File: src/rtl/if_fetch_ctrl_pkg.sv
// Shared types and constants for the IF-stage fetch controller and its fetch queue.
package if_pkg;

  localparam int          INSTR_W = 32;
  localparam logic [31:0] PC_INC  = 32'd4;

  typedef enum logic [1:0] {
    IDLE  = 2'd0,
    REQ   = 2'd1,
    DRAIN = 2'd2
  } fetch_state_e;

  typedef struct packed {
    logic [31:0]        pc;
    logic [INSTR_W-1:0] instr;
  } fetch_entry_t;

endpackage

File: src/rtl/if_fetch_ctrl_if.sv
// Bundles the instruction-memory, redirect and ID-stage signals of the fetch controller.
interface if_fetch_ctrl_if;
  import if_pkg::*;

  logic               imem_req;
  logic [31:0]        imem_addr;
  logic               imem_ack;
  logic [INSTR_W-1:0] imem_rdata;
  logic               redirect_valid;
  logic [31:0]        redirect_pc;
  logic               id_valid;
  logic [INSTR_W-1:0] id_instr;
  logic [31:0]        id_pc;
  logic               id_ready;

  modport master (
    output imem_req, imem_addr, id_valid, id_instr, id_pc,
    input  imem_ack, imem_rdata, redirect_valid, redirect_pc, id_ready
  );

  modport slave (
    input  imem_req, imem_addr, id_valid, id_instr, id_pc,
    output imem_ack, imem_rdata, redirect_valid, redirect_pc, id_ready
  );

endinterface

File: src/rtl/if_fetch_ctrl_queue.sv
// Circular fetch queue of {pc, instr} entries; flush wins over push and pop.
module if_fetch_queue
  import if_pkg::*;
#(
  parameter int DEPTH = 2
) (
  input  logic                     clk,
  input  logic                     rst_n,
  input  logic                     push,
  input  fetch_entry_t             push_data,
  input  logic                     pop,
  input  logic                     flush,
  output fetch_entry_t             head,
  output logic                     full,
  output logic                     empty,
  output logic [$clog2(DEPTH):0]   count
);

  localparam int PTR_W = $clog2(DEPTH);
  localparam int CNT_W = PTR_W + 1;

  fetch_entry_t     mem [DEPTH];
  logic [PTR_W-1:0] head_ptr;
  logic [PTR_W-1:0] tail_ptr;
  logic [CNT_W-1:0] count_q;
  logic             push_ok;
  logic             pop_ok;

  assign empty   = (count_q == '0);
  assign full    = (count_q == CNT_W'(DEPTH));
  assign push_ok = push & ~full;
  assign pop_ok  = pop & ~empty;
  assign count   = count_q;
  assign head    = empty ? '0 : mem[head_ptr];

  always_ff @(posedge clk or negedge rst_n) begin
    if (!rst_n) begin
      head_ptr <= '0;
      tail_ptr <= '0;
      count_q  <= '0;
    end else if (flush) begin
      head_ptr <= '0;
      tail_ptr <= '0;
      count_q  <= '0;
    end else begin
      if (push_ok) tail_ptr <= tail_ptr + PTR_W'(1);
      if (pop_ok)  head_ptr <= head_ptr + PTR_W'(1);
      count_q <= count_q + CNT_W'(push_ok) - CNT_W'(pop_ok);
    end
  end

  // Storage needs no reset: entries are only observed while count says they are live.
  always_ff @(posedge clk) begin
    if (push_ok && !flush) mem[tail_ptr] <= push_data;
  end

endmodule

File: src/rtl/if_fetch_ctrl.sv
// IF-stage fetch controller: issues sequential fetches, buffers responses, handles redirects.
// Optional misaligned-redirect fault checking is enabled by defining IF_FETCH_ALIGN_CHK_EN.
module if_fetch_ctrl
  import if_pkg::*;
#(
  parameter logic [31:0] RESET_PC = 32'h0000_0000,
  parameter int          DEPTH    = 2
) (
  input  logic               clk,
  input  logic               rst_n,
  if_fetch_ctrl_if.master    bus
`ifdef IF_FETCH_ALIGN_CHK_EN
  ,
  output logic               fetch_fault
`endif
);

  localparam int               CNT_W    = $clog2(DEPTH) + 1;
  localparam logic [CNT_W-1:0] DEPTH_C  = CNT_W'(DEPTH);
  localparam logic [1:0]       ST_IDLE  = 2'(IDLE);
  localparam logic [1:0]       ST_REQ   = 2'(REQ);
  localparam logic [1:0]       ST_DRAIN = 2'(DRAIN);

  logic [1:0]       state, state_next;
  logic             req_q, req_next;
  logic [31:0]      addr_q, addr_next;
  logic [31:0]      fetch_pc, pc_next;
  logic [31:0]      redirect_tgt;
  logic [31:0]      pc_src;
  logic             ack_fire;
  logic             push, pop, flush;
  logic [CNT_W-1:0] q_count, count_next;
  logic             q_full, q_empty;
  logic             fault_next;
  logic             issue_ok;
  fetch_entry_t     push_entry;
  fetch_entry_t     head;

  assign redirect_tgt = bus.redirect_pc & ~32'h3;
  assign pc_src       = bus.redirect_valid ? redirect_tgt : fetch_pc;
  assign ack_fire     = req_q & bus.imem_ack;
  assign flush        = bus.redirect_valid;
  assign push         = (state == ST_REQ) & ack_fire & ~bus.redirect_valid & ~q_full;
  assign pop          = ~q_empty & bus.id_ready;
  assign push_entry   = {addr_q, bus.imem_rdata};
  assign count_next   = flush ? '0 : (q_count + CNT_W'(push) - CNT_W'(pop));
  assign issue_ok     = (count_next < DEPTH_C) & ~fault_next;

  if_fetch_queue #(.DEPTH(DEPTH)) u_queue (
    .clk       (clk),
    .rst_n     (rst_n),
    .push      (push),
    .push_data (push_entry),
    .pop       (pop),
    .flush     (flush),
    .head      (head),
    .full      (q_full),
    .empty     (q_empty),
    .count     (q_count)
  );

  assign bus.imem_req  = req_q;
  assign bus.imem_addr = addr_q;
  assign bus.id_valid  = ~q_empty;
  assign bus.id_instr  = head.instr;
  assign bus.id_pc     = head.pc;

`ifdef IF_FETCH_ALIGN_CHK_EN
  logic fault_q;

  // The fault tracks the alignment of the most recent redirect target.
  always_comb begin
    fault_next = fault_q;
    if (bus.redirect_valid) fault_next = (bus.redirect_pc[1:0] != 2'b00);
  end

  always_ff @(posedge clk or negedge rst_n) begin
    if (!rst_n) fault_q <= 1'b0;
    else        fault_q <= fault_next;
  end

  assign fetch_fault = fault_q;
`else
  assign fault_next = 1'b0;
`endif

  // An issued request keeps req/addr stable until acked; redirects never withdraw it.
  always_comb begin
    state_next = state;
    req_next   = req_q;
    addr_next  = addr_q;
    pc_next    = fetch_pc;
    case (state)
      ST_IDLE: begin
        if (bus.redirect_valid) pc_next = redirect_tgt;
        if (issue_ok) begin
          state_next = ST_REQ;
          req_next   = 1'b1;
          addr_next  = pc_src;
        end
      end
      ST_REQ: begin
        if (bus.redirect_valid) begin
          pc_next = redirect_tgt;
          if (ack_fire) begin
            state_next = ST_IDLE;
            req_next   = 1'b0;
          end else begin
            state_next = ST_DRAIN;
          end
        end else if (ack_fire) begin
          pc_next = addr_q + PC_INC;
          if (issue_ok) begin
            addr_next = addr_q + PC_INC;
          end else begin
            state_next = ST_IDLE;
            req_next   = 1'b0;
          end
        end
      end
      ST_DRAIN: begin
        if (bus.redirect_valid) pc_next = redirect_tgt;
        if (ack_fire) begin
          state_next = ST_IDLE;
          req_next   = 1'b0;
        end
      end
      default: begin
        state_next = ST_IDLE;
        req_next   = 1'b0;
      end
    endcase
  end

  always_ff @(posedge clk or negedge rst_n) begin
    if (!rst_n) begin
      state    <= ST_IDLE;
      req_q    <= 1'b0;
      addr_q   <= RESET_PC;
      fetch_pc <= RESET_PC;
    end else begin
      state    <= state_next;
      req_q    <= req_next;
      addr_q   <= addr_next;
      fetch_pc <= pc_next;
    end
  end

endmodule

File: src/flat_wrapper.sv
// flat-port wrapper written by rule: the top's interface ports become plain ports
module if_fetch_ctrl_flat import if_pkg::*;
#(
  parameter logic [31:0] RESET_PC = 32'h0000_0000,
  parameter int          DEPTH    = 2
)
  (clk, rst_n, bus_imem_req, bus_imem_addr, bus_id_valid, bus_id_instr, bus_id_pc, bus_imem_ack, bus_imem_rdata, bus_redirect_valid, bus_redirect_pc, bus_id_ready);
  if_fetch_ctrl_if bus_i ();
  input  logic clk;
  input  logic rst_n;
  output wire logic [$bits(bus_i.imem_req)-1:0] bus_imem_req;
  output wire logic [$bits(bus_i.imem_addr)-1:0] bus_imem_addr;
  output wire logic [$bits(bus_i.id_valid)-1:0] bus_id_valid;
  output wire logic [$bits(bus_i.id_instr)-1:0] bus_id_instr;
  output wire logic [$bits(bus_i.id_pc)-1:0] bus_id_pc;
  input wire logic [$bits(bus_i.imem_ack)-1:0] bus_imem_ack;
  input wire logic [$bits(bus_i.imem_rdata)-1:0] bus_imem_rdata;
  input wire logic [$bits(bus_i.redirect_valid)-1:0] bus_redirect_valid;
  input wire logic [$bits(bus_i.redirect_pc)-1:0] bus_redirect_pc;
  input wire logic [$bits(bus_i.id_ready)-1:0] bus_id_ready;
  assign bus_imem_req = bus_i.imem_req;
  assign bus_imem_addr = bus_i.imem_addr;
  assign bus_id_valid = bus_i.id_valid;
  assign bus_id_instr = bus_i.id_instr;
  assign bus_id_pc = bus_i.id_pc;
  assign bus_i.imem_ack = bus_imem_ack;
  assign bus_i.imem_rdata = bus_imem_rdata;
  assign bus_i.redirect_valid = bus_redirect_valid;
  assign bus_i.redirect_pc = bus_redirect_pc;
  assign bus_i.id_ready = bus_id_ready;
  if_fetch_ctrl #(.RESET_PC(RESET_PC), .DEPTH(DEPTH)) u_core (.clk(clk), .rst_n(rst_n), .bus(bus_i));
endmodule
File: config.mk
export PLATFORM = asap7
export DESIGN_NAME = if_fetch_ctrl_flat
export DESIGN_NICKNAME = d
export VERILOG_FILES = /design/src/rtl/if_fetch_ctrl_pkg.sv /design/src/rtl/if_fetch_ctrl_if.sv /design/src/rtl/if_fetch_ctrl_queue.sv /design/src/rtl/if_fetch_ctrl.sv /design/src/flat_wrapper.sv
export SDC_FILE = /design/constraint.sdc
export NUM_CORES = 1
export LEC_CHECK = 0
export BUFFER_PORTS_ARGS = -buffer_cell BUFx2_ASAP7_75t_R
export CAP_MARGIN = 20
export CORE_MARGIN = 2
export CORE_UTILIZATION = 35
export CORNER = TC
export DETAILED_ROUTE_END_ITERATION = 8
export PLACE_DENSITY_LB_ADDON = 0.08
export SLEW_MARGIN = 20
export SYNTH_ARGS = -nofsm -noshare
export SYNTH_HDL_FRONTEND = slang
export SYNTH_SLANG_ARGS = --single-unit
File: constraint.sdc
# times in ps, capacitances in fF
create_clock -name clk -period 720 [get_ports clk]
set_clock_uncertainty 10 [all_clocks]
set_input_delay 72 -clock clk [delete_from_list [all_inputs] [get_ports clk]]
set_output_delay 72 -clock clk [all_outputs]
set_load 2 [all_outputs]
**Word-level counts from Yosys, hierarchy flattened**

Memories as Yosys holds them, arrays and structs flattened.
Cells that the tools add are included.

- Bits in writable memories: 128
- Word-level logic and storage cells: 80
- Output and inout port bits: 98
- Memories kept: 1
- Input bits: 69
- Register bits after elaboration: 71

- Add/sub/neg operators: 7
- Reductions and logical operators: 13
- Order comparisons: 1
- Equality and inequality tests: 10
- Mux-type cells: 31
- Bitwise gates (word level): 10

Memory list:

| memory | depth | width | rd ports | clocked after Yosys merged registers in | wr ports | line | text |
|---|---|---|---|---|---|---|---|
| u_core.u_queue.mem | 2 | 64 | 1 | 0 | 1 | if_fetch_ctrl_queue.sv:22 | `fetch_entry_t mem [DEPTH];` |

Operators with widths:

| cell | number |
|---|---|
| 32-bit two-way mux | 7 |
| 32-bit one-hot mux with 2 select lines | 2 |
| 64-bit two-way mux | 1 |
| 32-bit by 3-bit adder with 32-bit output (second input constant) | 1 |
| 2-bit two-way mux | 8 |
| 1-bit two-way mux | 11 |
| 2-bit nonzero test | 4 |
| 1-bit AND | 7 |
| 2-bit by 1-bit inequality test with 1-bit output (second input constant) | 3 |
| 2-bit one-hot mux with 3 select lines | 1 |
| 5-bit AND reduction | 1 |
| 2-bit by 1-bit adder with 2-bit output | 2 |
| 2-bit == test (second input constant) | 2 |
| 2-bit logical NOT | 2 |
| 2-bit inequality test (second input constant) | 2 |
| 4-bit AND reduction | 1 |
| 2-bit by 1-bit subtractor with 2-bit output | 2 |
| 3-bit by 2-bit inequality test with 1-bit output (second input constant) | 1 |
| 3-bit inequality test (second input constant) | 1 |
| 1-bit NOT | 3 |
| 1-bit one-hot mux with 3 select lines | 1 |
| 3-bit AND reduction | 1 |
| 1-bit adder (second input constant) | 2 |
| 2-bit by 1-bit == test with 1-bit output (second input constant) | 1 |
| 5 further kinds | 5 |

**Logic depth before layout (Yosys ltp)**

Gate-level depths: netlist (run 1).

- Word-level depth: 12
- Depth in mapped cells: 9
- Gate-level depth less buffers: 6

**By module**

Synthesis (run 1) repeated with hierarchy kept, for this count alone.

- Cell total of the unflattened synthesis: 1190
- Area total of the unflattened synthesis: 157.566 um^2

Modules (own cells, without submodules):

| module | cells each | seq. area each (um^2) | area each (um^2) | times used |
|---|---|---|---|---|
| if_fetch_queue | 674 | 38.841 | 89.477 | 1 |
| if_fetch_ctrl | 516 | 25.398 | 68.089 | 1 |

**Worst setup path before layout (run 1)**

Ideal clock, no wire load.

- Kind: register to register
- From: register u_core.addr_q[2], in the netlist u_core.bus.imem_addr[2]
- To: register u_core.addr_q[31], in the netlist u_core.bus.imem_addr[31]
- Data required time: 682.4 ps
- Cell stages (with the launch flop): 8
- Path buffers: 1
- Setup time: 27.6 ps
- Slack: 358.6 ps
- Arrival time: 323.7 ps
- Clock period less this slack: 361.4 ps
- Cell sequence: DFFASRHQNx1 -> OR5x1 -> BUFx3 -> OR4x1 -> OR3x1 -> OR2x2 -> OA22x2 -> OAI22x1

- Longest elaborated chain between the ends: 5

RTL lines:

| what | line | text |
|---|---|---|
| start, declared | if_fetch_ctrl.sv:26 | `logic [31:0] addr_q, addr_next;` |
| start signal, assigned | if_fetch_ctrl.sv:144 | `addr_q <= addr_next;` |
| 32-bit by 3-bit adder with 32-bit output | if_fetch_ctrl.sv:114 | `addr_next = addr_q + PC_INC;` |
| 32-bit two-way mux | if_fetch_ctrl.sv:113 | `if (issue_ok) begin` |
| 32-bit two-way mux | if_fetch_ctrl.sv:111 | `end else if (ack_fire) begin` |
| 32-bit two-way mux | if_fetch_ctrl.sv:103 | `if (bus.redirect_valid) begin` |
| 32-bit one-hot mux with 2 select lines | if_fetch_ctrl.sv:93 | `case (state)` |

No other way between the ends. The select of a mux whose other input is x is not followed.
A chain may end at the register's enable or synchronous reset.

**Final worst setup path (run 1)**

- From: register u_core.state[1]
- To: register u_core.addr_q[25], in the netlist u_core.bus.imem_addr[25]

- Longest elaborated chain between the ends: 10

RTL lines:

| what | line | text |
|---|---|---|
| start, declared | if_fetch_ctrl.sv:24 | `logic [1:0] state, state_next;` |
| start signal, assigned | if_fetch_ctrl.sv:142 | `state <= state_next;` |
| 2-bit by 1-bit == test with 1-bit output | if_fetch_ctrl.sv:43, if_fetch_ctrl.sv:93 |  |
| 1-bit AND (3 in a row) | if_fetch_ctrl.sv:43 | `assign push = (state == ST_REQ) & ack_fire & ~bus.redirect_valid & ~q_full;` |
| 2-bit by 1-bit adder with 2-bit output | if_fetch_ctrl.sv:46 | `assign count_next = flush ? '0 : (q_count + CNT_W'(push) - CNT_W'(pop));` |
| 2-bit by 1-bit subtractor with 2-bit output | if_fetch_ctrl.sv:46 |  |
| 2-bit two-way mux | if_fetch_ctrl.sv:46 |  |
| 2-bit < comparator | if_fetch_ctrl.sv:47 | `assign issue_ok = (count_next < DEPTH_C) & ~fault_next;` |
| 2-bit inequality test (no line) or 2-bit by 1-bit inequality test with 1-bit output (tied branches) | n/a |  |
| 5-bit AND reduction (no line) | n/a |  |

Parallel ways exist; a longest one is shown, timed or not.

==> results of run 1 <==
## stage by stage
stage	instance area, um^2	cells	power [mW]	hold WS (ps)
finish	174	1529	1.73	10.5
global route	174	1529	1.80	3.00
CTS	172	1522	1.74	0.00792
detailed placement	163	1456	1.45	46.0
global placement	163	1456	1.45	45.0
floorplan	152	1214	1.32	40.8
## layer usage
layer,share of wire [%],track usage [%],vias to the layer above
M7,0,0,-
M6,0,0,0
M5,3.1,2.06,0
M4,7.8,2.41,103
M3,41,12.5,510
M2,48,20.2,6069
M1,-,-,4222
## synthesized netlist by cell type (all sizes together)
library cell,count
AND2,56
AND3,21
AND4,1
AO21,125
AO211,1
AO22,11
AO221,4
AO222,5
AO32,8
AOI21,10
AOI211,3
AOI22,3
BUF,85
DFFASRHQN,71
DFFHQN,128
INV,133
NAND2,165
NOR2,42
OA21,91
OA211,87
OA22,4
OA31,4
OAI21,11
OAI22,13
OR2,14
OR3,23
OR4,10
OR5,5
TIEHI,1
XNOR2,9
## power breakdown
group          switching [mW]  leakage (nW)  internal [mW]
Combinational           0.364          93.2          0.362
Clock                   0.129          8.48          0.149
Sequential              0.130          41.4          0.597
Total                   0.623           143           1.11
## cell families (layout without fill, tap and decap cells)
logic type      after synthesis  after routing
simple gates                337            337
compound gates              380            380
flops                       199            199
other cells                   1             71
xor+xnor                      9              9
buf+inv                     218            383
## sequential cells by signal, summed over array words and instances, names as in the netlist
signal,flops
u_core.bus.imem_addr,32
u_core.bus.imem_req,1
u_core.fetch_pc,32
u_core.state,2
u_core.u_queue.count,2
u_core.u_queue.head_ptr,1
u_core.u_queue.mem,128
u_core.u_queue.tail_ptr,1
## tightest hold or removal path, stage by stage
cell and delay (ps):
BUFx2_ASAP7_75t_R 15, BUFx2_ASAP7_75t_R 18, AO21x1_ASAP7_75t_R 20
## cell usage in the layout, fill, tap and decap left out, drive strengths merged, types with 8 or more instances in the layout
cell type,count
AND2,56
OAI22,13
XNOR2,9
BUF,242
OR3,23
OA21,91
OAI21,11
OR2,14
OA211,87
AND3,21
DFFHQN,128
DFFASRHQN,71
NAND2,165
TIEHI,71
INV,139
NOR2,42
AO32,8
AOI21,10
AO21,125
OR4,10
AO22,11
## how the worst min path moves through the flow
| stage | to | slack, ps | cells past startpoint |
|---|---|---|---|
| 3_5_place_dp | u_core.fetch_pc[23] | 46 | 1 |
| 2_1_floorplan | u_core.bus.imem_addr[0] | 41 | 0 |
| 4_1_cts | u_core.fetch_pc[10] | 0.008 | 2 |
| 6_report | u_core.u_queue.mem[0][0] | 10 | 3 |
| 3_3_place_gp | u_core.fetch_pc[23] | 45 | 1 |
| 5_1_grt | u_core.u_queue.mem[0][17] | 3 | 3 |
## area by class of cell
class / count / area, um^2
Clock buffer: 24 / 4.94
Clock inverter: 8 / 1.30
Fill cell: 2238 / 243
Inverter: 133 / 5.85
Multi-Input combinational cell: 726 / 72.5
Sequential cell: 199 / 64.2
Tap cell: 150 / 4.37
Tie cell: 71 / 3.11
Timing Repair Buffer: 218 / 17.6
## timing repair
action                                 CTS  global route
endpoints found under the hold margin   56             1
hold buffers                            34             1
setup endpoints to repair                0             0
setup buffers                            0             0
==> Implementation_results.wiki, run 1 <==
{| class="wikitable"
! Metric !! Value
|-
| Maximum operating frequency || a little over 2000 MHz
|-
| Register-to-register path setup slack || ~240 ps
|-
| Worst path buffer plus inverter count || 2
|-
| NumNets Final || about 1400
|-
| MaxCap Viol Count || 0
|-
| Final clock period utilization by the worst path || roughly two thirds
|-
| Distinct cell type count after synthesis || 35
|-
| Largest voltage drop on the vdd net || approximately 2.9 mV
|-
| Startpoint of the most critical setup path || u_core.state[1]
|-
| List of cells traversed by the critical path || INVx1 > OR3x1 > OA21x2 > OR4x1 > BUFx3 > OR3x1 > OA211x2
|-
| Vias in the first global route || 9473
|-
| Cell types with the largest area share after synthesis || DFFHQNx1_ASAP7_75t_R, DFFASRHQNx1_ASAP7_75t_R, NAND2x1_ASAP7_75t_R
|-
| Clock sink count || slightly below 200
|-
| M2 Routed Length || roughly 1.9 mm
|-
| Final design utilization || 41.7%
|-
| M4 routed wirelength || ~300 um
|-
| Fin Setup TNS || 0 ps
|-
| Critical Path RT || approximately 790 ps
|-
| Number of buffers added on ports || between 150 and 200
|-
| Antenna-violating nets left || 0
|-
| Global-route wire length before repair || approximately 5.8 mm
|-
| Largest net degree at the start of global routing || 97
|-
| Post-synth top area share || around 25%
|-
| Cell type with the highest occurrence count on the critical path || OR3x1_ASAP7_75t_R
|-
| Element type at the critical path start || flop
|-
| Number of detailed-routing iterations run before antenna repair || 4
|-
| Total DRC errors in the routed layout || 0
|-
| Root buffer cell || BUFx4_ASAP7_75t_R
|-
| CP max-delay cell || DFFASRHQNx1_ASAP7_75t_R
|-
| Synthesis-to-layout area growth || 16.7%
|-
| Shortest period the worst path allows || 483 ps
|-
| Number of cells produced by synthesis || between 1000 and 1500
|-
| Slew margin rel. || about 24%
|-
| Aggregate global routing overflow || 0
|-
| Reg2Reg Depth || 7
|-
| End of the critical path || u_core.bus.imem_addr[25]
|-
| HP Class || input port to flop
|-
| Largest buffer count on any clock path || 2
|-
| Fraction of layout instances using a drive strength above 1 || between 30% and 40%
|-
| DPL Wire Length || about 2.7 mm
|-
| Outcome || finished clean
|-
| Arrival time of the worst setup path || about 550 ps
|-
| Setup-failing EPs final || 0
|-
| Y dimension of the die || about 25 um
|-
| Total detailed-routing wirelength || between 3 and 4 mm
|-
| Placeable core area || 417 um^2
|-
| Least-Margin Pin Slew || 242 ps
|-
| Top cell type by total area after synthesis || DFFHQNx1_ASAP7_75t_R
|-
| Effective utilization at floorplan || 35.8%
|-
| Flops & latches, synth || approximately 200
|-
| Ports placed on the boundary || around 170
|-
| CTS tree || built
|-
| Global Route Usage Sum || under 10%
|-
| Mean number of vias per cell || between 7 and 8
|-
| Area share of fa/ha/maj cells after synthesis || 0%
|-
| Peak fanout along the critical path || 21
|-
| Mapped Avg Cell Area || 0.130 um^2
|-
| Final Max Slew Viols || 0
|-
| Clock transition at path regs || 20 ps
|-
| Later-pin clock latency in the skew report || ~90 ps
|-
| Number of vias in the routed layout || 10904
|-
| Initial detailed-routing violation count || about 170
|-
| Cell Area, Synth || 149 um^2
|-
| Die outline area || around 610 um^2
|-
| Category of the worst setup path capture point || flop
|-
| CTS H-tree depth || 4
|-
| Largest stage delay, worst path || approximately 93 ps
|-
| Rows || 75
|-
| Cts repair resizes || 0
|-
| Worst setup slack before clock tree synthesis || 196 ps
|-
| Count of yosys warnings during synthesis || 1
|-
| Final worst slack || 237 ps
|-
| Pwr per Cell Area || between 9000 and 10000 nW/um^2
|-
| Die Span X || between 20 and 25 um
|-
| Origin of the worst min-delay path || bus_imem_rdata[0]
|-
| Final count of hold timing violations || 0
|-
| Critical register-to-register path endpoint || u_core.bus.imem_addr[25]
|-
| Number of cells on the critical path || 7
|-
| Wire length on M3 || around 1.6 mm
|-
| Xor and xnor area share after synthesis || less than 1%
|-
| Antenna diode count || 0
|-
| Compound-Gate Fraction of Synth Area || between 20% and 30%
|-
| CTS buffer count || 17
|-
| R2R Path Start || u_core.state[1]
|-
| Simple-gate area share of the yosys netlist || between 10% and 20%
|-
| Dominant delay contributor by cell family on the critical path || simple AND/OR/NAND/NOR gates
|-
| Unrepaired setup endpoints after global routing || no
|-
| Leakage power || 143 nW
|-
| Average wire per standard cell || around 2.5 um
|-
| RePlAce Congestion || 0.551
|-
| Critical Setup Path Class || flop to flop
|-
| Combinational family with the most area after synthesis || compound AO/OA/AOI/OAI gates
|-
| Sequential cell area fraction in the yosys report || about 43%
|}
Note: power is estimated with default switching activity, not from simulation.
==> run 2: changes to the inputs <==
==> constraint.sdc (replaced) <==
# times in ps, capacitances in fF
create_clock -name clk -period 400 [get_ports clk]
set_clock_uncertainty 10 [all_clocks]
set_input_delay 40 -clock clk [delete_from_list [all_inputs] [get_ports clk]]
set_output_delay 40 -clock clk [all_outputs]
set_load 2 [all_outputs]
==> run 2 against run 1 <==
Compared with the run above: combinational power is 100% higher; sequential power grew 73%; first-iteration DRC count up 68%; worst setup slack worse by 220 ps; largest cell class unchanged; clock-buffer cell count unchanged; core utilization rose by 2.6 points; critical path depth is 2 lower; highest routed layer unchanged; register-to-register slack worse by 210 ps; sequential share of layout area fell by 2.2 points; power grew 86%; cell count grew 11%; largest power group is now combinational logic; flip-flop and latch count stayed put.
==> Implementation_results.wiki, run 2 (same netlist as run 1, synthesis figures left out) <==
{| class="wikitable"
! Metric !! Value
|-
| Origin of the worst min-delay path || bus_redirect_pc[21] (was bus_imem_rdata[0])
|-
| Most frequent cells in the layout || BUFx2_ASAP7_75t_R, NAND2x1_ASAP7_75t_R, INVx1_ASAP7_75t_R (unchanged)
|-
| Global Route Usage Sum || 7.75% (was 7.52%)
|-
| Instance area at placement || 167 um^2 (was 163 um^2)
|-
| Critical Setup Path Class || flop to output port (was flop to flop)
|-
| Worst-case hold path end point || u_core.fetch_pc[21] (was u_core.u_queue.mem[0][0])
|-
| Die outline area || 607 um^2 (unchanged)
|-
| Final clock period utilization by the worst path || between 90% and 100%
|-
| Total placed cells including tap cells || 1494 (was 1456)
|-
| CTS tree || built (unchanged)
|-
| NumNets Final || 1597 (was 1435)
|-
| Synthesis-to-layout area growth || 24.0% (was 16.7%)
|-
| Slew margin rel. || 45.0% (was 24.5%)
|-
| Largest net degree at the start of global routing || 68 (was 97)
|-
| Antenna-violating nets left || 0 (unchanged)
|-
| Later-pin clock latency in the skew report || 89 ps (was 90 ps)
|-
| M2 Routed Length || 1.86 mm (unchanged)
|-
| Least-Margin Pin Slew || 176 ps (was 242 ps)
|-
| Setup-failing EPs final || 0 (unchanged)
|-
| Critical register-to-register path endpoint || u_core.fetch_pc[24] (was u_core.bus.imem_addr[25])
|-
| Y dimension of the die || 24.6 um (unchanged)
|-
| MaxCap Viol Count || 0 (unchanged)
|-
| Register bank with the most flops || u_core.u_queue.mem (unchanged)
|-
| Root buffer cell || BUFx4_ASAP7_75t_R (unchanged)
|-
| Maximum operating frequency || roughly 2600 MHz
|-
| Shortest period the worst path allows || 383 ps
|-
| Peak fanout along the critical path || 67 (was 21)
|-
| Comb power frac || 46.2% (was 41.9%)
|-
| Initial detailed-routing violation count || 281 (was 167)
|-
| Aggregate global routing overflow || 0 (unchanged)
|-
| Element type at the critical path start || flop (unchanged)
|-
| Total detailed-routing wirelength || 3.99 mm (was 3.88 mm)
|-
| Total DRC errors in the routed layout || 0 (unchanged)
|-
| Clock sink count || 199 (unchanged)
|-
| Clock group share of total power || 14.5% (was 16.1%)
|-
| Global-route wire length before repair || 5.98 mm (was 5.77 mm)
|-
| Wire length on M3 || 1.68 mm (was 1.60 mm)
|-
| Final worst slack || 17.1 ps (was 237 ps)
|-
| Leading cell type in the layout, fill and taps excluded || BUFx2_ASAP7_75t_R (unchanged)
|-
| R2R Path Start || u_core.bus.imem_addr[3] (was u_core.state[1])
|-
| Number of detailed-routing iterations run before antenna repair || 4 (unchanged)
|-
| Worst setup slack before clock tree synthesis || 27.7 ps (was 196 ps)
|-
| HP Class || input port to flop (unchanged)
|-
| Arrival time of the worst setup path || 333 ps (was 553 ps)
|-
| Final count of hold timing violations || 0 (unchanged)
|-
| Mean number of vias per cell || 7.01 (was 7.13)
|-
| Count of placed standard cells in the final layout, fillers left out || 1691 (was 1529)
|-
| M4 routed wirelength || 332 um (was 303 um)
|-
| RePlAce Congestion || 0.548 (was 0.551)
|-
| Total power || 3.21 mW (was 1.73 mW)
|-
| Outcome || finished clean (unchanged)
|-
| Largest voltage drop on the vdd net || 3.91 mV (was 2.86 mV)
|-
| Fraction of layout instances using a drive strength above 1 || 44.5% (was 37.9%)
|-
| Final Max Slew Viols || 0 (unchanged)
|-
| Clock transition at path regs || 18 ps (was 20 ps)
|-
| Number of vias in the routed layout || 11849 (was 10904)
|-
| Placeable core area || 417 um^2 (unchanged)
|-
| DPL Wire Length || 2.81 mm (was 2.66 mm)
|-
| Sequential cell fraction of total power || 39.3% (was 42.0%)
|-
| Die Span X || 24.6 um (unchanged)
|-
| CTS H-tree depth || 4 (unchanged)
|-
| Leakage power || 154 nW (was 143 nW)
|-
| Register-to-register path setup slack || 23 ps (was 237 ps)
|-
| Internal power of the cells || 2.07 mW (was 1.11 mW)
|-
| Ports placed on the boundary || 167 (unchanged)
|-
| Vias in the first global route || 10270 (was 9473)
|-
| Count of fill cells added during filler insertion || 2315 (was 2238)
|-
| Average wire per standard cell || 2.36 um (was 2.54 um)
|-
| Post-Layout Inst Area || 185 um^2 (was 174 um^2)
|-
| Flip-flop count of the largest register, all copies and words added || 128 (unchanged)
|-
| Rows || 75 (unchanged)
|-
| Largest buffer count on any clock path || 2 (unchanged)
|-
| Critical Path RT || 350 ps (was 790 ps)
|-
| Antenna diode count || 0 (unchanged)
|-
| Category of the worst setup path capture point || output port (was flop)
|-
| Switching Share || 35.7% (was 36.0%)
|-
| Cell depth of the worst min-delay path || 5 (was 3)
|-
| Reg2Reg Depth || 6 (was 7)
|-
| Final design utilization || 44.3% (was 41.7%)
|-
| Unrepaired setup endpoints after global routing || no (unchanged)
|-
| Pwr per Cell Area || 17400 nW/um^2 (was 9960 nW/um^2)
|-
| Effective utilization at floorplan || 35.8% (unchanged)
|-
| Hold slack || 5.74 ps (was 10.5 ps)
|-
| Net switching power || 1.15 mW (was 0.623 mW)
|-
| Fin Setup TNS || 0 ps (unchanged)
|-
| CTS buffer count || 17 (unchanged)
|-
| Number of buffers added on ports || 164 (unchanged)
|}
[run 2: worst max path at each step]
stage / to / startpoint / cells after the start / slack (ps)
after floorplan: u_core.bus.imem_addr[31] / u_core.bus.imem_addr[2] / 7 / 39
final: bus_id_pc[21] / u_core.u_queue.count[0] / 5 / 17
after detailed placement: u_core.bus.imem_addr[24] / u_core.bus.imem_addr[2] / 6 / 28
after global placement: u_core.bus.imem_addr[24] / u_core.bus.imem_addr[2] / 6 / 29
after global routing: bus_id_pc[21] / u_core.u_queue.count[0] / 5 / 1
after CTS: bus_id_pc[22] / u_core.u_queue.count[0] / 5 / 15
[run 2: power groups by stage]
stage	clock network (mW)	registers, mW	logic, mW
2_1_floorplan	0	1.28	1.10
3_3_place_gp	0	1.28	1.40
3_5_place_dp	0	1.29	1.40
4_1_cts	0.478	1.26	1.49
5_1_grt	0.493	1.28	1.57
6_report	0.467	1.26	1.48
[run 2: worst max-delay path, stage by stage, from the launching register on]
cell and delay, ps:
DFFASRHQNx1_ASAP7_75t_R 62, BUFx3_ASAP7_75t_R 27, NAND2x1_ASAP7_75t_R 12, BUFx10_ASAP7_75t_R 32
OA211x2_ASAP7_75t_R 64, BUFx2_ASAP7_75t_R 25
[run 2: metal layers]
layer | vias up | GRT usage [%] | part of all wire, %
M7 | - | 0 | 0
M6 | 0 | 0 | 0
M5 | 0 | 2.03 | 2.9
M4 | 106 | 1.97 | 8.3
M3 | 639 | 13.4 | 42
M2 | 6559 | 20.7 | 47
M1 | 4545 | - | -
[run 2: timing repair]
action                                  4_1_cts  5_1_grt
endpoints found under the setup margin        0       17
gates resized for setup                       0        2
hold endpoints to repair                    177        1
setup buffers                                 0        3
hold buffers                                161        1
[run 2: area by class of cell]
type	instances	area (um^2)	share of cell area [%]
Clock buffer	24	4.59	2.49
Clock inverter	8	0.700	0.379
Inverter	133	5.85	3.17
Multi-Input combinational cell	726	72.5	39.2
Sequential cell	199	64.2	34.8
Tap cell	150	4.37	2.37
Tie cell	71	3.11	1.68
Timing Repair Buffer	380	29.4	15.9
==> run 3: changes to the inputs <==
--- a/config.mk
+++ b/config.mk
@@ -15,4 +15,6 @@
 export SLEW_MARGIN = 20
 export SYNTH_ARGS = -nofsm -noshare
 export SYNTH_HDL_FRONTEND = slang
+export SYNTH_HIERARCHICAL = 1
+export SYNTH_MINIMUM_KEEP_SIZE = 0
 export SYNTH_SLANG_ARGS = --single-unit
==> run 3 against run 2 <==
Compared with the run above: combinational power shrank 93%; wire length grew 6.3%; synthesized cell count grew 4.0%; cell count up 4.1%; die area grew 4.8%; largest power group is now sequential cells.
==> Implementation_results.wiki, run 3 <==
{| class="wikitable"
! Metric !! Value
|-
| Outcome || finished clean (unchanged)
|-
| Largest stage delay, worst path || 63 ps (was 64 ps)
|-
| Internal power of the cells || 0.857 mW (was 2.07 mW)
|-
| Sequential cell area fraction in the yosys report || 40.8% (was 43.1%)
|-
| Later-pin clock latency in the skew report || 93 ps (was 89 ps)
|-
| Die outline area || 636 um^2 (was 607 um^2)
|-
| Flops & latches, synth || 199 (unchanged)
|-
| Number of vias in the routed layout || 12494 (was 11849)
|-
| List of cells traversed by the critical path || BUFx8 > NAND2x1 > OA211x2 > BUFx2 (was BUFx3 > NAND2x1 > BUFx10 > OA211x2 > BUFx2)
|-
| Initial detailed-routing violation count || 270 (was 281)
|-
| Net switching power || 0.297 mW (was 1.15 mW)
|-
| Async set-reset flop share out of synthesis || 35.7% (unchanged)
|-
| Average wire per standard cell || 2.41 um (was 2.36 um)
|-
| Antenna-violating nets left || 0 (unchanged)
|-
| Element type at the critical path start || flop (unchanged)
|-
| M2 Routed Length || 1.90 mm (was 1.86 mm)
|-
| Leakage power || 197 nW (was 154 nW)
|-
| Least-Margin Pin Slew || 235 ps (was 176 ps)
|-
| Post-Layout Inst Area || 195 um^2 (was 185 um^2)
|-
| Y dimension of the die || 25.2 um (was 24.6 um)
|-
| Unrepaired setup endpoints after global routing || no (unchanged)
|-
| Cell Area, Synth || 158 um^2 (was 149 um^2)
|-
| HP Class || input port to flop (unchanged)
|-
| Setup-failing EPs final || 0 (unchanged)
|-
| Final count of hold timing violations || 0 (unchanged)
|-
| Placeable core area || 439 um^2 (was 417 um^2)
|-
| Main flop type after synthesis || DFFHQNx1_ASAP7_75t_R (unchanged)
|-
| Maximum operating frequency || 2620 MHz (was 2610 MHz)
|-
| Final design utilization || 44.4% (was 44.3%)
|-
| Arrival time of the worst setup path || 332 ps (was 333 ps)
|-
| CTS tree || built (unchanged)
|-
| Worst setup slack before clock tree synthesis || 22.8 ps (was 27.7 ps)
|-
| Final worst slack || 17.7 ps (was 17.1 ps)
|-
| Antenna diode count || 0 (unchanged)
|-
| Ports placed on the boundary || 167 (unchanged)
|-
| RePlAce Congestion || 0.558 (was 0.548)
|-
| M4 routed wirelength || 278 um (was 332 um)
|-
| Synthesis-to-layout area growth || 23.7% (was 24.0%)
|-
| Aggregate global routing overflow || 0 (unchanged)
|-
| Global Route Usage Sum || 7.87% (was 7.75%)
|-
| Fin Setup TNS || 0 ps (unchanged)
|-
| Critical Setup Path Class || flop to output port (unchanged)
|-
| Total detailed-routing wirelength || 4.24 mm (was 3.99 mm)
|-
| Wire length on M3 || 1.95 mm (was 1.68 mm)
|-
| CTS H-tree depth || 4 (unchanged)
|-
| DPL Wire Length || 2.78 mm (was 2.81 mm)
|-
| Top cell type by total area after synthesis || DFFHQNx1_ASAP7_75t_R (unchanged)
|-
| Cell types with the highest counts after synthesis || AO21x1_ASAP7_75t_R, INVx1_ASAP7_75t_R, DFFHQNx1_ASAP7_75t_R, NAND2x1_ASAP7_75t_R, AND3x1_ASAP7_75t_R (was NAND2x1_ASAP7_75t_R, INVx1_ASAP7_75t_R, DFFHQNx1_ASAP7_75t_R, AO21x1_ASAP7_75t_R, OA21x2_ASAP7_75t_R)
|-
| Top-count cell post-synth || AO21x1_ASAP7_75t_R (was NAND2x1_ASAP7_75t_R)
|-
| CTS buffer count || 17 (unchanged)
|-
| Shortest period the worst path allows || 382 ps (was 383 ps)
|-
| Instance area at placement || 173 um^2 (was 167 um^2)
|-
| Number of detailed-routing iterations run before antenna repair || 4 (unchanged)
|-
| Category of the worst setup path capture point || output port (unchanged)
|-
| Root buffer cell || BUFx4_ASAP7_75t_R (unchanged)
|-
| Distinct cell type count after synthesis || 47 (was 35)
|-
| Effective utilization at floorplan || 35.9% (was 35.8%)
|-
| Die Span X || 25.2 um (was 24.6 um)
|-
| Global-route wire length before repair || 6.35 mm (was 5.98 mm)
|-
| Count of yosys warnings during synthesis || 34 (was 1)
|-
| Largest voltage drop on the vdd net || 3.83 mV (was 3.91 mV)
|-
| Most frequent cells in the layout || BUFx2_ASAP7_75t_R, AO21x1_ASAP7_75t_R, INVx1_ASAP7_75t_R (was BUFx2_ASAP7_75t_R, NAND2x1_ASAP7_75t_R, INVx1_ASAP7_75t_R)
|-
| Count of placed standard cells in the final layout, fillers left out || 1760 (was 1691)
|-
| Count of fill cells added during filler insertion || 2351 (was 2315)
|-
| Cell types with the largest area share after synthesis || DFFHQNx1_ASAP7_75t_R, DFFASRHQNx1_ASAP7_75t_R, AO21x1_ASAP7_75t_R (was DFFHQNx1_ASAP7_75t_R, DFFASRHQNx1_ASAP7_75t_R, NAND2x1_ASAP7_75t_R)
|-
| Mean number of vias per cell || 7.10 (was 7.01)
|-
| Largest buffer count on any clock path || 2 (unchanged)
|-
| Total power || 1.15 mW (was 3.21 mW)
|-
| Total DRC errors in the routed layout || 0 (unchanged)
|-
| Worst path buffer plus inverter count || 2 (was 3)
|-
| Flip-flop count of the largest register, all copies and words added || 128 (unchanged)
|-
| Vias in the first global route || 11155 (was 10270)
|-
| Peak fanout along the critical path || 96 (was 67)
|-
| Sequential cell fraction of total power || 47.1% (was 39.3%)
|-
| Final clock period utilization by the worst path || 95.6% (was 95.7%)
|-
| Final Max Slew Viols || 0 (unchanged)
|-
| Rows || 77 (was 75)
|-
| Mapped Avg Cell Area || 0.132 um^2 (was 0.130 um^2)
|-
| NumNets Final || 1662 (was 1597)
|-
| Highest layer used for signal routing || M5 (unchanged)
|-
| Comb power frac || 8.5% (was 46.2%)
|-
| Dominant delay contributor by cell family on the critical path || buffers and inverters (unchanged)
|-
| Slew margin rel. || 26.7% (was 45.0%)
|-
| Switching Share || 25.7% (was 35.7%)
|-
| Clock sink count || 199 (unchanged)
|-
| CP max-delay cell || DFFASRHQNx1_ASAP7_75t_R (was OA211x2_ASAP7_75t_R)
|-
| Fraction of layout instances using a drive strength above 1 || 42.6% (was 44.5%)
|-
| Number of cells produced by synthesis || 1190 (was 1144)
|-
| MaxCap Viol Count || 0 (unchanged)
|-
| Post-synth top area share || 23.7% (was 25.1%)
|-
| Leading cell type in the layout, fill and taps excluded || BUFx2_ASAP7_75t_R (unchanged)
|-
| Clock group share of total power || 44.4% (was 14.5%)
|-
| Critical Path RT || 350 ps (about the same)
|-
| Largest net degree at the start of global routing || 97 (was 68)
|-
| Number of buffers added on ports || 164 (unchanged)
|-
| Clock transition at path regs || 19 ps (was 18 ps)
|-
| Pwr per Cell Area || 5920 nW/um^2 (was 17400 nW/um^2)
|-
| Hold slack || 10.5 ps (was 5.74 ps)
|-
| Total placed cells including tap cells || 1525 (was 1494)
|-
| Register bank with the most flops || u_core/u_queue/mem (was u_core.u_queue.mem)
|}
==> run 3: cell count changes after synthesis, sizes merged, moves of 37 or more <==
cell,delta
OA21,-52
NAND2,-65
AO21,+61
AND3,+65
AND2,-37
AOI21,+73
==> run 3: what timing repair did <==
item | in CTS | in global routing
hold buffers | 182 | 18
setup buffers | 0 | 2
cloned | 0 | 1
hold endpoints to repair | 180 | 25
endpoints found under the setup margin | 64 | 84
pin swaps | 0 | 2
resized for setup | 1 | 8
==> run 3: cells by family after synthesis <==
| family | synth area share [%] |
|---|---|
| AND/OR/NAND/NOR | 15.8 |
| buffers and inverters | 10.3 |
| XOR/XNOR | 1.23 |
| AO/OA/AOI/OAI | 31.8 |
| flip-flops | 40.8 |
| other | 0.0555 |
==> run 3: worst reg2reg max path, stage by stage (launching register included) <==
cell	delay, ps
DFFASRHQNx1_ASAP7_75t_R	67
INVx1_ASAP7_75t_R	16
AND2x2_ASAP7_75t_R	26
INVx1_ASAP7_75t_R	12
AND4x2_ASAP7_75t_R	43
AND2x4_ASAP7_75t_R	27
OA211x2_ASAP7_75t_R	32
BUFx3_ASAP7_75t_R	20
BUFx3_ASAP7_75t_R	23
BUFx10_ASAP7_75t_R	32
AOI21x1_ASAP7_75t_R	19
AO21x1_ASAP7_75t_R	27
BUFx2_ASAP7_75t_R	19
==> run 3: area by class of cell <==
type	count	area, um^2	share of cell area, %
clock buffers	23	4.75	2.44
clock inverters	9	2.30	1.18
inverters	135	6.01	3.08
multi-input cells	749	77.1	39.6
flip-flops and latches	199	64.2	33.0
well taps	154	4.49	2.30
tie cells	71	3.11	1.59
repair buffers	420	32.9	16.9
==> run 3: power by group through the flow <==
stage | registers [mW] | logic, mW | clock network, mW
2_1_floorplan | 0.562 | 0.0471 | 0
3_3_place_gp | 0.562 | 0.0702 | 0
3_5_place_dp | 0.562 | 0.0702 | 0
4_1_cts | 0.544 | 0.0951 | 0.523
5_1_grt | 0.543 | 0.103 | 0.541
6_report | 0.543 | 0.0981 | 0.513
==> run 3: path summary, 6_finish.rpt <==
kind	start	end	slack (ps)	cells past startpoint
worst max-delay path	u_core/u_queue/head_ptr	bus_id_instr[28]	18	4
worst min-delay path	bus_redirect_pc[6]	u_core/fetch_pc[6]	11	5
worst max register to register	u_core/u_queue/count[1]	u_core/u_queue/mem[0][24]	24	12
worst min register to register	u_core/fetch_pc[5]	u_core/fetch_pc[5]	45	1
max in group asynchronous	rst_n	u_core/u_queue/count[0]	228	7
min in group asynchronous	rst_n	u_core/fetch_pc[8]	13	6
==> run 3: per-layer routing <==
metal,vias to the layer above,GRT usage (%)
M7,-,0
M6,0,0
M5,0,2.09
M4,102,2.58
M3,548,14.7
M2,6992,19.2
M1,4852,-
